--- src/rtl/dmem_arbiter.sv ---
// rtl/dmem_arbiter.sv - CPU/DMA arbiter for the single-port data memory.
// The CPU has priority, a starvation counter forces DMA slots, and locked DMA bursts are supported.
module dmem_arbiter #(
  parameter int MAX_WAIT  = 4,
  parameter int MAX_BURST = 8
) (
  input  logic        clk,
  input  logic        reset,
  input  logic        cpu_req,
  input  logic        cpu_we,
  input  logic [31:0] cpu_a,
  input  logic [31:0] cpu_wd,
  output logic [31:0] cpu_rd,
  output logic        cpu_stall,
  input  logic        dma_req,
  input  logic        dma_we,
  input  logic [31:0] dma_a,
  input  logic [31:0] dma_wd,
  input  logic        dma_lock,
  output logic        dma_gnt,
  output logic        dma_ack,
  output logic [31:0] dma_rd,
  output logic        mem_we,
  output logic [31:0] mem_a,
  output logic [31:0] mem_wd,
  input  logic [31:0] mem_rd
);

  typedef enum logic {ST_ARB, ST_BURST} state_t;

  localparam logic [3:0] LP_MAX_WAIT  = 4'(MAX_WAIT);
  localparam logic [4:0] LP_MAX_BURST = 5'(MAX_BURST);
  localparam bit         LP_CAN_BURST = (MAX_BURST > 1);

  state_t      r_state, w_state_nxt;
  logic [3:0]  r_wait_cnt, w_wait_nxt;
  logic [3:0]  r_beat_cnt, w_beat_nxt;
  logic        r_dma_ack;
  logic [31:0] r_dma_rd;
  logic        w_force, w_dma_gnt, w_cpu_gnt;
  logic [4:0]  w_beat_sum;

  always_comb begin
    w_state_nxt = r_state;
    w_wait_nxt  = r_wait_cnt;
    w_beat_nxt  = r_beat_cnt;
    w_force     = dma_req && (r_wait_cnt == LP_MAX_WAIT);
    w_dma_gnt   = 1'b0;
    w_cpu_gnt   = 1'b0;
    w_beat_sum  = 5'd0;
    case (r_state)
      ST_ARB: begin
        w_dma_gnt = dma_req && (!cpu_req || w_force);
        w_cpu_gnt = cpu_req && !w_dma_gnt;
        if (w_dma_gnt || !dma_req)
          w_wait_nxt = 4'd0;
        else if (r_wait_cnt != LP_MAX_WAIT)
          w_wait_nxt = r_wait_cnt + 4'd1;
        if (w_dma_gnt && dma_lock && LP_CAN_BURST) begin
          w_state_nxt = ST_BURST;
          w_beat_nxt  = 4'd1;
        end
      end
      ST_BURST: begin
        w_dma_gnt  = dma_req;
        w_cpu_gnt  = cpu_req && !dma_req;
        w_beat_sum = {1'b0, r_beat_cnt} + 5'(w_dma_gnt);
        // Leaving the burst re-arms the starvation window so the CPU gets its slots back.
        if (!dma_lock || !dma_req || (w_beat_sum == LP_MAX_BURST)) begin
          w_state_nxt = ST_ARB;
          w_wait_nxt  = 4'd0;
          w_beat_nxt  = 4'd0;
        end else begin
          w_beat_nxt = w_beat_sum[3:0];
        end
      end
      default: w_state_nxt = ST_ARB;
    endcase
    if (reset) begin
      w_dma_gnt = 1'b0;
      w_cpu_gnt = 1'b0;
    end
  end

  always_ff @(posedge clk) begin
    if (reset) begin
      r_state    <= ST_ARB;
      r_wait_cnt <= 4'd0;
      r_beat_cnt <= 4'd0;
      r_dma_ack  <= 1'b0;
      r_dma_rd   <= 32'd0;
    end else begin
      r_state    <= w_state_nxt;
      r_wait_cnt <= w_wait_nxt;
      r_beat_cnt <= w_beat_nxt;
      r_dma_ack  <= w_dma_gnt;
      if (w_dma_gnt && !dma_we)
        r_dma_rd <= mem_rd;
    end
  end

  assign dma_gnt   = w_dma_gnt;
  assign dma_ack   = r_dma_ack;
  assign dma_rd    = r_dma_rd;
  assign cpu_stall = cpu_req && !w_cpu_gnt && !reset;
  assign cpu_rd    = mem_rd;
  assign mem_a     = w_dma_gnt ? dma_a  : cpu_a;
  assign mem_wd    = w_dma_gnt ? dma_wd : cpu_wd;
  assign mem_we    = w_dma_gnt ? dma_we : (w_cpu_gnt && cpu_we);

endmodule

--- config.mk ---
export PLATFORM = ihp-sg13g2
export DESIGN_NAME = dmem_arbiter
export DESIGN_NICKNAME = d
export VERILOG_FILES = /design/src/rtl/dmem_arbiter.sv
export SDC_FILE = /design/constraint.sdc
export NUM_CORES = 1
export LEC_CHECK = 0
export CORE_UTILIZATION = 47
export DETAILED_ROUTE_END_ITERATION = 10
export DONT_BUFFER_PORTS = 1
export HOLD_SLACK_MARGIN = 0.15
export PLACE_DENSITY_LB_ADDON = 0.08
export SKIP_CTS_REPAIR_TIMING = 1
export SYNTH_ARGS = -nofsm -noshare
export SYNTH_HDL_FRONTEND = slang
export SYNTH_SLANG_ARGS = --single-unit
export TNS_END_PERCENT = 30
--- constraint.sdc ---
create_clock -name clk -period 1.21 [get_ports clk]
set_input_delay 0.121 -clock clk [delete_from_list [all_inputs] [get_ports clk]]
set_output_delay 0.121 -clock clk [all_outputs]
set_load 0.02 [all_outputs]
Word level (Yosys, flattened, before mapping):

Index checks and enable logic that the tools add are counted.

* memory bits (writable): 0
* input bits: 167
* flip-flop bits (word level): 42
* memories kept: 0
* bits in latches: 0
* word-level logic and storage cells: 52
* bits in read-only memories: 0

* order comparisons: 0
* multiplexer cells: 17
* multiply operators: 0
* bitwise operators: 1
* divide/modulo/power cells: 0
* equality and inequality tests: 6
* add/subtract/negate cells: 2
* reductions and logical operators: 21
* shift-type cells: 0

Operator list (count)
* $mux W32: 2
* $mux W4: 5
* $pmux W4 S2: 2
* $logic_and A1 B1 Y1: 9
* $logic_not A1 Y1: 7
* $pmux W1 S2: 3
* $add A4 B1 Y5: 1
* $eq A5 B4 Y1 const B: 1
* $mux W1: 5
* $add A4 B1 Y4 const B: 1
* $eq A4 B3 Y1 const B: 1
* $logic_or A1 B1 Y1: 4
* $ne A4 B3 Y1 const B: 1
* $ne A3 B3 Y1 const B: 1
* $ne A2 B1 Y1 const B: 1
* $ne A2 B2 Y1 const B: 1
* $reduce_and A2 Y1: 1
* $not A1 Y1: 1

Depth between registers and ports, before layout:

Gate-level depths: netlist (run 1).

* depth after elaboration: 11
* gate-level depth with buffers: 7
* depth with buffers taken out: 4

Worst setup path before layout (run 1):

OpenSTA, ideal clock, no wires.

* path type: reg2out
* start: register r_wait_cnt[2]
* end: output port mem_wd[15]
* path buffers: 3
* data arrival time: 0.972 ns
* path slack: 0.117 ns
* required time: 1.089 ns
* stages on the path, launching flop included: 8
* cells stage by stage: dfrbpq_1 nor2b_2 a21o_2 nor2b_2 buf_8 buf_16 buf_16 mux2_1

* word-level cells in the longest chain between the ends: 7

RTL lines
* start: declaration: line 36 `logic [3:0] r_wait_cnt, w_wait_nxt;`
* start signal: assignment: line 94 `r_wait_cnt <= w_wait_nxt;`
* $eq A4 B3 Y1: line 47 `w_force = dma_req && (r_wait_cnt == LP_MAX_WAIT);`
* $logic_and A1 B1 Y1: line 47
* $logic_or A1 B1 Y1: line 53 `w_dma_gnt = dma_req && (!cpu_req || w_force);`
* $logic_and A1 B1 Y1: line 53
* $pmux W1 S2: line 51 `case (r_state)`
* $mux W1: line 79 `if (reset) begin`
* via dma_gnt: line 20 `output logic dma_gnt,`
* $mux W32: line 108 `assign mem_wd = w_dma_gnt ? dma_wd : cpu_wd;`
* end: declaration: line 25 `output logic [31:0] mem_wd,`

The timed path passes the listed nets, and every way through them passes these cells.

Worst setup path in the final report (run 1):

* start: register r_wait_cnt[2]
* end: output port mem_a[2]

* word-level cells in the longest chain between the ends: 7

RTL lines
* $eq A4 B3 Y1: line 47
* $logic_and A1 B1 Y1: line 47
* $logic_or A1 B1 Y1: line 53
* $logic_and A1 B1 Y1: line 53
* $pmux W1 S2: line 51
* $mux W1: line 79
* $mux W32: line 107 `assign mem_a = w_dma_gnt ? dma_a : cpu_a;`
* end: declaration: line 24 `output logic [31:0] mem_a,`

Every way passes these cells.

==> results of run 1 <==
## synth_stat cells, types with 2 or more instances
| cell type | n |
|---|---|
| a21oi_1 | 9 |
| and3_1 | 2 |
| o21ai_1 | 39 |
| mux2_1 | 64 |
| nand2b_1 | 3 |
| nor2_1 | 5 |
| or3_1 | 3 |
| buf_1 | 38 |
| nand3_1 | 37 |
| nor2b_1 | 4 |
| a21o_1 | 3 |
| and2_1 | 2 |
| buf_16 | 4 |
| xnor2_1 | 2 |
| buf_8 | 4 |
| nor2b_2 | 2 |
| inv_1 | 36 |
| nand2_1 | 7 |
| dfrbpq_1 | 42 |
| buf_2 | 5 |
## worst max-delay path by stage
stage,from,endpoint,slack (ns),cells after the start
floorplan,r_wait_cnt[2]$_SDFFE_PP0P_,mem_wd[15],0.12,7
global placement,r_wait_cnt[2]$_SDFFE_PP0P_,mem_wd[8],-0.21,6
detailed placement,r_wait_cnt[2]$_SDFFE_PP0P_,mem_wd[10],-0.26,6
CTS,r_wait_cnt[2]$_SDFFE_PP0P_,mem_wd[10],-0.53,6
global route,r_wait_cnt[2]$_SDFFE_PP0P_,mem_a[0],-0.42,10
finish,r_wait_cnt[2]$_SDFFE_PP0P_,mem_a[2],-0.33,10
## routing by layer
| metal | part of all wire [%] | track usage, % | vias to the layer above |
|---|---|---|---|
| Metal1 | - | - | 1200 |
| Metal2 | 55 | 20.46 | 1154 |
| Metal3 | 44 | 15.02 | 25 |
| Metal4 | 0.82 | 0.07155 | 0 |
| Metal5 | 0 | 0 | - |
## stage by stage
stage          util, %  setup slack (ns)  std cells  setup TNS [ns]
2_1_floorplan        -            0.1172        357               0
3_3_place_gp     50.30           -0.2119        339          -6.869
3_5_place_dp     50.30           -0.2602        339          -8.177
4_1_cts          51.83           -0.5311        354          -24.13
5_1_grt          59.98           -0.4191        405          -22.21
6_report         59.98           -0.3316        405          -15.63
## registers in the layout (all words and copies together), names as in the netlist
| name | cells |
|---|---|
| dma_ack | 1 |
| r_state | 1 |
| dma_rd | 32 |
| r_wait_cnt | 4 |
| r_beat_cnt | 4 |
## cell type report
class	count	area [µm²]	share of cell area, %
Tie cell	42	304.8	4.781
Sequential cell	42	2058	32.27
Clock buffer	9	130.6	2.049
Clock inverter	6	32.66	0.5122
Inverter	36	196.0	3.073
Multi-Input combinational cell	186	2428	38.08
Timing Repair Buffer	84	1227	19.24
## cells in the final DEF, fill, tap and decap left out, types with 7 or more instances in the layout
cell            n
dfrbpq_1       42
o21ai_1        39
nand2_1         7
inv_1          42
tiehi          42
mux2_2         61
nand3_1        37
a21oi_1         8
buf_2          11
buf_4          11
buf_1          26
dlygate4sd3_1  36
## tightest hold or removal path, cell delays in order
cell and delay [ns]:
nand2_1 0.07, nor2_1 0.05, a22oi_1 0.06, nor2_1 0.04
## power groups by stage
stage / sequential [µW] / combinational [µW] / clock [µW]
finish: 1970 / 531 / 617
global route: 1970 / 563 / 700
CTS: 1970 / 410 / 639
global placement: 2000 / 408 / 0
detailed placement: 2000 / 407 / 0
floorplan: 1990 / 402 / 0
## kinds of logic after synthesis
kind of cell / after synthesis / synth area share [%]
AOI/OAI and AO/OA: 53 / 9.659
muxes: 64 / 22.48
other: 1 / 0.1405
xor gates and xnor gates: 3 / 0.8430
DFF: 42 / 39.83
and+or+nand+nor: 66 / 11.70
buffers and inverters: 87 / 15.35
==> flow_metrics.env, run 1 <==
export IMPL_hp_start="dma_req"
export IMPL_pwr_share_clk_pct=19.8
export IMPL_htreeDepth=3
export IMPL_rsz0062_at_grt="yes"
export IMPL_path_class="flip-flop to output pin"
export IMPL_synth_seq_area_share_pct=39.83
export IMPL_antenna_found_initial=0
export IMPL_first_global_vias=2304
export IMPL_hold_violations=0
export IMPL_intPower_uw=2487
export IMPL_rr_endpoint="dma_rd[6]$_SDFFE_PP0P_"
export IMPL_cp_slowest_cell="mux2_2"
export IMPL_relSlewSlack_pct=89.13
export IMPL_area_delta_synth_final_pct=23.43
export IMPL_clockBufferDepth=2
export IMPL_clk_pin_slew_worst_paths_ns=0.05
export IMPL_synth_top_cell_area_share_pct=39.83
export IMPL_reg2reg_slack_ns=-0.07
export IMPL_total_power_uw=3119
export IMPL_worst_path_most_repeated_cell="buf_16"
export IMPL_cp_top_family="buffers and inverters"
export IMPL_cts_tree="built"
export IMPL_seq_power_share_pct=63.2
export IMPL_post_route_period_util_pct=127.4
export IMPL_ir_worst_vdd_uv=5618
export IMPL_power_density_nw_per_um2=489.2
export IMPL_port_buffers=0
export IMPL_nWellTaps=0
export IMPL_postSynthCellCount=316
export IMPL_cts_root_buffer="buf_4"
export IMPL_holdPathEnd="r_beat_cnt[0]$_SDFFE_PP0P_"
export IMPL_yosys_top_cells_area="dfrbpq_1 (40%), mux2_1 (22%), o21ai_1 (6.8%)"
export IMPL_worst_pin_slew_ns=0.2726
export IMPL_yosys_area_top_type="dfrbpq_1"
export IMPL_first_iter_violations=96
export IMPL_drt_first_pass_iters=4
export IMPL_cts_sinks=42
export IMPL_start_util_pct=48.59
export IMPL_cp_max_fo=8
export IMPL_max_freq_mhz=648.7
export IMPL_drt_metal2_wl_um=7710
export IMPL_p_comb_share_pct=17.0
export IMPL_leakage_uw=0.3115
export IMPL_drc_errors=0
export IMPL_wl_per_cell_um=34.51
export IMPL_finalClockSkew_ns=0.003719
export IMPL_switching_share_pct=20.27
export IMPL_hold_depth=4
export IMPL_gp_congestion=0.6467
export IMPL_setup_violations=75
export IMPL_die_area_um2=19550
export IMPL_status="complete, but fails checks"
export IMPL_diodes=0
export IMPL_reg2reg_depth=8
export IMPL_grt_use_total_pct=8.739
export IMPL_cts_buffers=9
export IMPL_rr_startpoint="r_wait_cnt[2]$_SDFFE_PP0P_"
export IMPL_ios=299
export IMPL_fill_cells=555
export IMPL_drt_total_wl_um=13980
export IMPL_path_cells="nor2b_2 > a21o_2 > nor2b_2 > buf_8 > buf_16 > buf_16 > buf_16 > buf_16 > buf_16 > mux2_2"
export IMPL_dieWidth_um=139.8
export IMPL_nets=568
export IMPL_synth_seq_cells=42
export IMPL_critPathArrivalTime_ns=1.42
export IMPL_dr_wl_metal4_um=115
export IMPL_max_cap_violations=0
export IMPL_syn_area_um2=5166
export IMPL_drv_fanout=0
export IMPL_synthFlopType="dfrbpq_1"
export IMPL_yosys_cell_types_count=25
export IMPL_vias=2379
export IMPL_synth_warnings=1
export IMPL_rows=27
export IMPL_start_kind="flip-flop"
export IMPL_p_sw_uw=632.1
export IMPL_timing_hold_ws_ns=0.1500
export IMPL_setup_ws_ns=-0.3316
export IMPL_finalMaxSlewViolations=0
export IMPL_grt_max_degree=9
export IMPL_avgSynthCellArea_um2=16.35
export IMPL_dp_hpwl_um=11480
export IMPL_grt_pass1_wl_um=18540
export IMPL_clk_latency_ns=0.23
export IMPL_worstPathBufferInverterCount=6
export IMPL_die_height_um=139.8
export IMPL_critPathRequiredTime_ns=1.09
export IMPL_end_kind="output pin"
export IMPL_coreArea_um2=10630
export IMPL_gr_total_overflow=0
export IMPL_drive_gt1_share_pct=24.44
export IMPL_vias_per_cell=5.874
export IMPL_ant_nets=0
export IMPL_metal3WireLength_um=6151
export IMPL_finalInstanceArea_um2=6376
export IMPL_hp_class="input port to flip-flop"
export IMPL_post_route_min_period_ns=1.542
export IMPL_slowest_delay_ns=0.20
export IMPL_violations="negative setup slack"
export IMPL_placed_cell_area_um2=5347
(Power assumes the default switching activity.)
==> run 2: changes to the inputs <==
--- a/config.mk
+++ b/config.mk
@@ -5,7 +5,7 @@
 export SDC_FILE = /design/constraint.sdc
 export NUM_CORES = 1
 export LEC_CHECK = 0
-export CORE_UTILIZATION = 47
+export CORE_UTILIZATION = 63
 export DETAILED_ROUTE_END_ITERATION = 10
 export DONT_BUFFER_PORTS = 1
 export HOLD_SLACK_MARGIN = 0.15
==> flow_metrics.env, run 2 (same netlist as run 1, synthesis figures left out) <==
export IMPL_post_route_period_util_pct=118.2
export IMPL_ant_nets=0
export IMPL_max_freq_mhz=699.2
export IMPL_nWellTaps=0
export IMPL_rr_startpoint="r_wait_cnt[2]$_SDFFE_PP0P_"
export IMPL_finalInstanceArea_um2=6626
export IMPL_worst_pin_slew_ns=0.3004
export IMPL_worstPathBufferInverterCount=4
export IMPL_drt_first_pass_iters=4
export IMPL_largest_reg_flops=32
export IMPL_dp_hpwl_um=11850
export IMPL_path_class="flip-flop to output pin"
export IMPL_reg2reg_slack_ns=-0.01
export IMPL_cp_max_fo=8
export IMPL_dieWidth_um=125.6
export IMPL_die_area_um2=15760
export IMPL_wl_per_cell_um=38.23
export IMPL_violations="negative setup slack"
export IMPL_area_delta_synth_final_pct=28.28
export IMPL_grtUsagemetal3_pct=17.94
export IMPL_grt_pass1_wl_um=18450
export IMPL_vias_per_cell=6.138
export IMPL_holdPathEnd="r_beat_cnt[0]$_SDFFE_PP0P_"
export IMPL_max_cap_violations=0
export IMPL_rr_endpoint="dma_rd[9]$_SDFFE_PP0P_"
export IMPL_drt_total_wl_um=15560
export IMPL_path_cells="nor2b_2 > a21o_2 > nor2b_2 > buf_8 > buf_16 > buf_16 > buf_16 > mux2_2"
export IMPL_end_kind="output pin"
export IMPL_drv_fanout=0
export IMPL_clockBufferDepth=2
export IMPL_drive_gt1_share_pct=25.55
export IMPL_critPathArrivalTime_ns=1.31
export IMPL_tns_ns=-9.388
export IMPL_total_power_uw=3154
export IMPL_antenna_found_initial=0
export IMPL_first_iter_violations=191
export IMPL_die_height_um=125.6
export IMPL_cts_buffers=9
export IMPL_slowest_delay_ns=0.22
export IMPL_relSlewSlack_pct=88.02
export IMPL_finalClockSkew_ns=0.003502
export IMPL_cp_slowest_cell="mux2_2"
export IMPL_clk_pin_slew_worst_paths_ns=0.04
export IMPL_layout_commonest_cell="mux2_2"
export IMPL_cts_root_buffer="buf_4"
export IMPL_rows=23
export IMPL_post_route_min_period_ns=1.430
export IMPL_reg2reg_depth=9
export IMPL_first_global_vias=2208
export IMPL_start_util_pct=65.84
export IMPL_grt_busiest_layer="Metal2"
export IMPL_vias=2498
export IMPL_status="complete, but fails checks"
export IMPL_coreArea_um2=7845
export IMPL_clk_latency_ns=0.22
export IMPL_cp_num_cells=8
export IMPL_finalMaxSlewViolations=0
export IMPL_hold_violations=0
export IMPL_pre_cts_ws_ns=-0.09749
export IMPL_use_metal2_pct=27.35
export IMPL_drc_errors=0
export IMPL_hp_start="dma_req"
export IMPL_ir_worst_vdd_uv=4383
export IMPL_gr_total_overflow=0
export IMPL_start_kind="flip-flop"
export IMPL_nets=570
export IMPL_rsz0062_at_grt="yes"
export IMPL_power_density_nw_per_um2=475.9
export IMPL_grt_use_total_pct=11.14
export IMPL_cts_tree="built"
export IMPL_final_cell_mix="mux2_2 (61), inv_1 (42), dfrbpq_1 (42), tiehi (42), o21ai_1 (39)"
export IMPL_timing_hold_ws_ns=0.1593
export IMPL_fill_cells=262
export IMPL_cp_top_family="buffers and inverters"
export IMPL_setup_violations=69
export IMPL_hold_depth=4
export IMPL_port_buffers=0
export IMPL_gp_congestion=0.6930
export IMPL_grt_max_degree=9
export IMPL_placed_cell_area_um2=5331
export IMPL_htreeDepth=3
export IMPL_cts_sinks=42
export IMPL_setup_ws_ns=-0.2202
export IMPL_leakage_uw=0.1406
export IMPL_ios=299
export IMPL_use_metal4_pct=0.4528
export IMPL_diodes=0
export IMPL_hp_class="input port to flip-flop"
export IMPL_critPathRequiredTime_ns=1.09
export IMPL_worst_path_most_repeated_cell="buf_16"
## run 2: worst max-delay path by stage
stage | to | slack, ns | start
3_3_place_gp | mem_wd[8] | -0.05 | r_wait_cnt[0]$_SDFFE_PP0P_
3_5_place_dp | mem_wd[9] | -0.1 | r_wait_cnt[2]$_SDFFE_PP0P_
2_1_floorplan | mem_wd[15] | 0.12 | r_wait_cnt[2]$_SDFFE_PP0P_
4_1_cts | mem_wd[9] | -0.36 | r_wait_cnt[2]$_SDFFE_PP0P_
5_1_grt | mem_wd[26] | -0.31 | r_wait_cnt[2]$_SDFFE_PP0P_
6_report | mem_wd[30] | -0.22 | r_wait_cnt[2]$_SDFFE_PP0P_
## run 2: metal layers
metal / part of all wire [%] / wire length (µm)
Metal2: 56 / 8674
Metal3: 42 / 6482
Metal4: 2.6 / 401
Metal5: 0 / 0
## run 2: worst register-to-register path: stages (launching register included)
cell	delay, ns
dfrbpq_1	0.19
nor2b_2	0.11
a21o_2	0.11
buf_1	0.07
buf_4	0.12
buf_8	0.09
buf_2	0.11
buf_4	0.13
nand3_1	0.11
o21ai_1	0.06
## run 2: through the flow
step,cells,utilization (%)
floorplan,357,-
global placement,346,67.95
detailed placement,346,67.95
CTS,361,70.03
global route,407,84.46
finish,407,84.46
## run 2: final cells by class
| type | instances | area [µm²] | share of cell area, % |
|---|---|---|---|
| clock buffer | 9 | 130.6 | 1.972 |
| clock inverter | 6 | 32.66 | 0.4929 |
| inverter | 36 | 196.0 | 2.957 |
| multi-input combinational | 186 | 2431 | 36.69 |
| sequential | 42 | 2058 | 31.05 |
| tie | 42 | 304.8 | 4.600 |
| timing repair buffer | 86 | 1473 | 22.23 |
## run 2: where the power goes
group / switching (µW) / internal (µW)
Combinational: 276 / 306
Clock: 310 / 288
Sequential: 43.3 / 1930
==> run 3: changes to the inputs <==
--- a/config.mk
+++ b/config.mk
@@ -9,7 +9,7 @@
 export DETAILED_ROUTE_END_ITERATION = 10
 export DONT_BUFFER_PORTS = 1
 export HOLD_SLACK_MARGIN = 0.15
-export PLACE_DENSITY_LB_ADDON = 0.08
+export PLACE_DENSITY = 0.81
 export SKIP_CTS_REPAIR_TIMING = 1
 export SYNTH_ARGS = -nofsm -noshare
 export SYNTH_HDL_FRONTEND = slang
==> flow_metrics.env, run 3 (same netlist as run 1, synthesis figures left out) <==
export IMPL_gr_total_overflow=0
export IMPL_max_cap_violations=0
export IMPL_post_route_min_period_ns=1.662
export IMPL_start_util_pct=65.84
export IMPL_path_class="flip-flop to output pin"
export IMPL_post_route_period_util_pct=137.4
export IMPL_max_freq_mhz=601.5
export IMPL_slowest_delay_ns=0.22
export IMPL_cts_tree="built"
export IMPL_cp_max_fo=8
export IMPL_grt_pass1_wl_um=18760
export IMPL_finalMaxSlewViolations=0
export IMPL_first_iter_violations=228
export IMPL_grt_use_total_pct=11.26
export IMPL_drt_first_pass_iters=4
export IMPL_drv_fanout=0
export IMPL_area_delta_synth_final_pct=25.18
export IMPL_htreeDepth=3
export IMPL_rr_startpoint="r_wait_cnt[2]$_SDFFE_PP0P_"
export IMPL_cp_top_family="buffers and inverters"
export IMPL_critPathArrivalTime_ns=1.54
export IMPL_hold_violations=0
export IMPL_nets=573
export IMPL_ios=299
export IMPL_vias_per_cell=6.290
export IMPL_reg2reg_slack_ns=-0.17
export IMPL_hold_depth=4
export IMPL_worstPathBufferInverterCount=8
export IMPL_wl_per_cell_um=40.09
export IMPL_final_cell_mix="mux2_2 (51), inv_1 (42), dfrbpq_1 (42), tiehi (42), o21ai_1 (39)"
export IMPL_port_buffers=0
export IMPL_rows=23
export IMPL_vias=2579
export IMPL_dr_wl_metal4_um=731
export IMPL_hp_class="input port to flip-flop"
export IMPL_gp_congestion=0.6776
export IMPL_coreArea_um2=7845
export IMPL_ant_nets=0
export IMPL_antenna_found_initial=0
export IMPL_drc_errors=0
export IMPL_holdPathEnd="r_beat_cnt[1]$_SDFFE_PP0P_"
export IMPL_die_area_um2=15760
export IMPL_tns_ns=-21.41
export IMPL_finalClockSkew_ns=0.004513
export IMPL_dieWidth_um=125.6
export IMPL_dp_hpwl_um=11950
export IMPL_reg2reg_depth=8
export IMPL_relSlewSlack_pct=89.22
export IMPL_diodes=0
export IMPL_clk_latency_ns=0.23
export IMPL_ir_worst_vdd_uv=3399
export IMPL_critPathRequiredTime_ns=1.09
export IMPL_timing_hold_ws_ns=0.1729
export IMPL_clk_pin_slew_worst_paths_ns=0.05
export IMPL_start_kind="flip-flop"
export IMPL_rsz0062_at_grt="yes"
export IMPL_violations="negative setup slack"
export IMPL_layout_commonest_cell="mux2_2"
export IMPL_cts_root_buffer="buf_4"
export IMPL_path_cells="nor2b_2 > a21o_2 > nor2b_2 > buf_8 > buf_16 > buf_16 > buf_16 > buf_16 > buf_16 > buf_16 > buf_16 > mux2_1"
export IMPL_worst_path_most_repeated_cell="buf_16"
export IMPL_leakage_uw=0.1519
export IMPL_status="complete, but fails checks"
export IMPL_end_kind="output pin"
export IMPL_drive_gt1_share_pct=21.46
export IMPL_metal3WireLength_um=6486
export IMPL_power_density_nw_per_um2=485.5
export IMPL_drt_metal2_wl_um=9216
export IMPL_hp_start="cpu_req"
export IMPL_setup_ws_ns=-0.4525
export IMPL_clockBufferDepth=2
export IMPL_nWellTaps=0
export IMPL_setup_violations=81
export IMPL_cp_slowest_cell="mux2_1"
export IMPL_rr_endpoint="dma_rd[8]$_SDFFE_PP0P_"
export IMPL_die_height_um=125.6
export IMPL_worst_pin_slew_ns=0.2703
export IMPL_drt_total_wl_um=16440
export IMPL_cts_buffers=9
export IMPL_cts_sinks=42
export IMPL_largest_reg_flops=32
export IMPL_first_global_vias=2228
export IMPL_grt_max_degree=9
-- run 3: power by group --
part           internal (µW)  switching [µW]
clock network            288             322
registers               1930            44.3
logic                    277             280
-- run 3: area by class of cell --
cell class | count | area [µm²]
fillers | 253 | 1379
multi-input cells | 186 | 2408
repair buffers | 89 | 1337
flip-flops and latches | 42 | 2058
clock inverters | 6 | 32.66
inverters | 36 | 196.0
tie cells | 42 | 304.8
clock buffers | 9 | 130.6
-- run 3: worst register-to-register path, stage delays in order, from the launching register on --
cell and delay, ns:
dfrbpq_1 0.18, nor2b_2 0.11, a21o_2 0.12, buf_1 0.16, buf_4 0.16, buf_2 0.13
buf_2 0.14, nand3_1 0.14, o21ai_1 0.10
-- run 3: worst max-delay path by stage --
stage	from	to	slack (ns)	depth (start not counted)
floorplan	r_wait_cnt[2]$_SDFFE_PP0P_	mem_wd[15]	0.12	7
global placement	r_wait_cnt[2]$_SDFFE_PP0P_	mem_a[3]	-0.26	12
detailed placement	r_wait_cnt[2]$_SDFFE_PP0P_	mem_a[10]	-0.29	12
CTS	r_wait_cnt[2]$_SDFFE_PP0P_	mem_a[10]	-0.55	12
global route	r_wait_cnt[2]$_SDFFE_PP0P_	mem_a[6]	-0.55	12
finish	r_wait_cnt[2]$_SDFFE_PP0P_	mem_a[6]	-0.45	12
-- run 3: per-stage QoR --
| step | instance area [µm²] | setup slack (ns) | std cells | total power (µW) | util [%] |
|---|---|---|---|---|---|
| after floorplan | 5463 | 0.1172 | 357 | 2390 | - |
| after global placement | 5338 | -0.2637 | 340 | 2398 | 68.04 |
| after detailed placement | 5338 | -0.2921 | 340 | 2405 | 68.04 |
| after CTS | 5501 | -0.5530 | 355 | 3002 | 70.12 |
| after global routing | 6467 | -0.5485 | 410 | 3239 | 82.42 |
| final | 6467 | -0.4525 | 410 | 3140 | 82.42 |
-- run 3: metal layers --
layer / track usage [%] / vias up / part of all wire, %
Metal2: 28.80 / 1248 / 56
Metal3: 17.47 / 121 / 39
Metal4: 0.1811 / 0 / 4.4
Metal1: - / 1210 / -
Metal5: 0 / - / 0
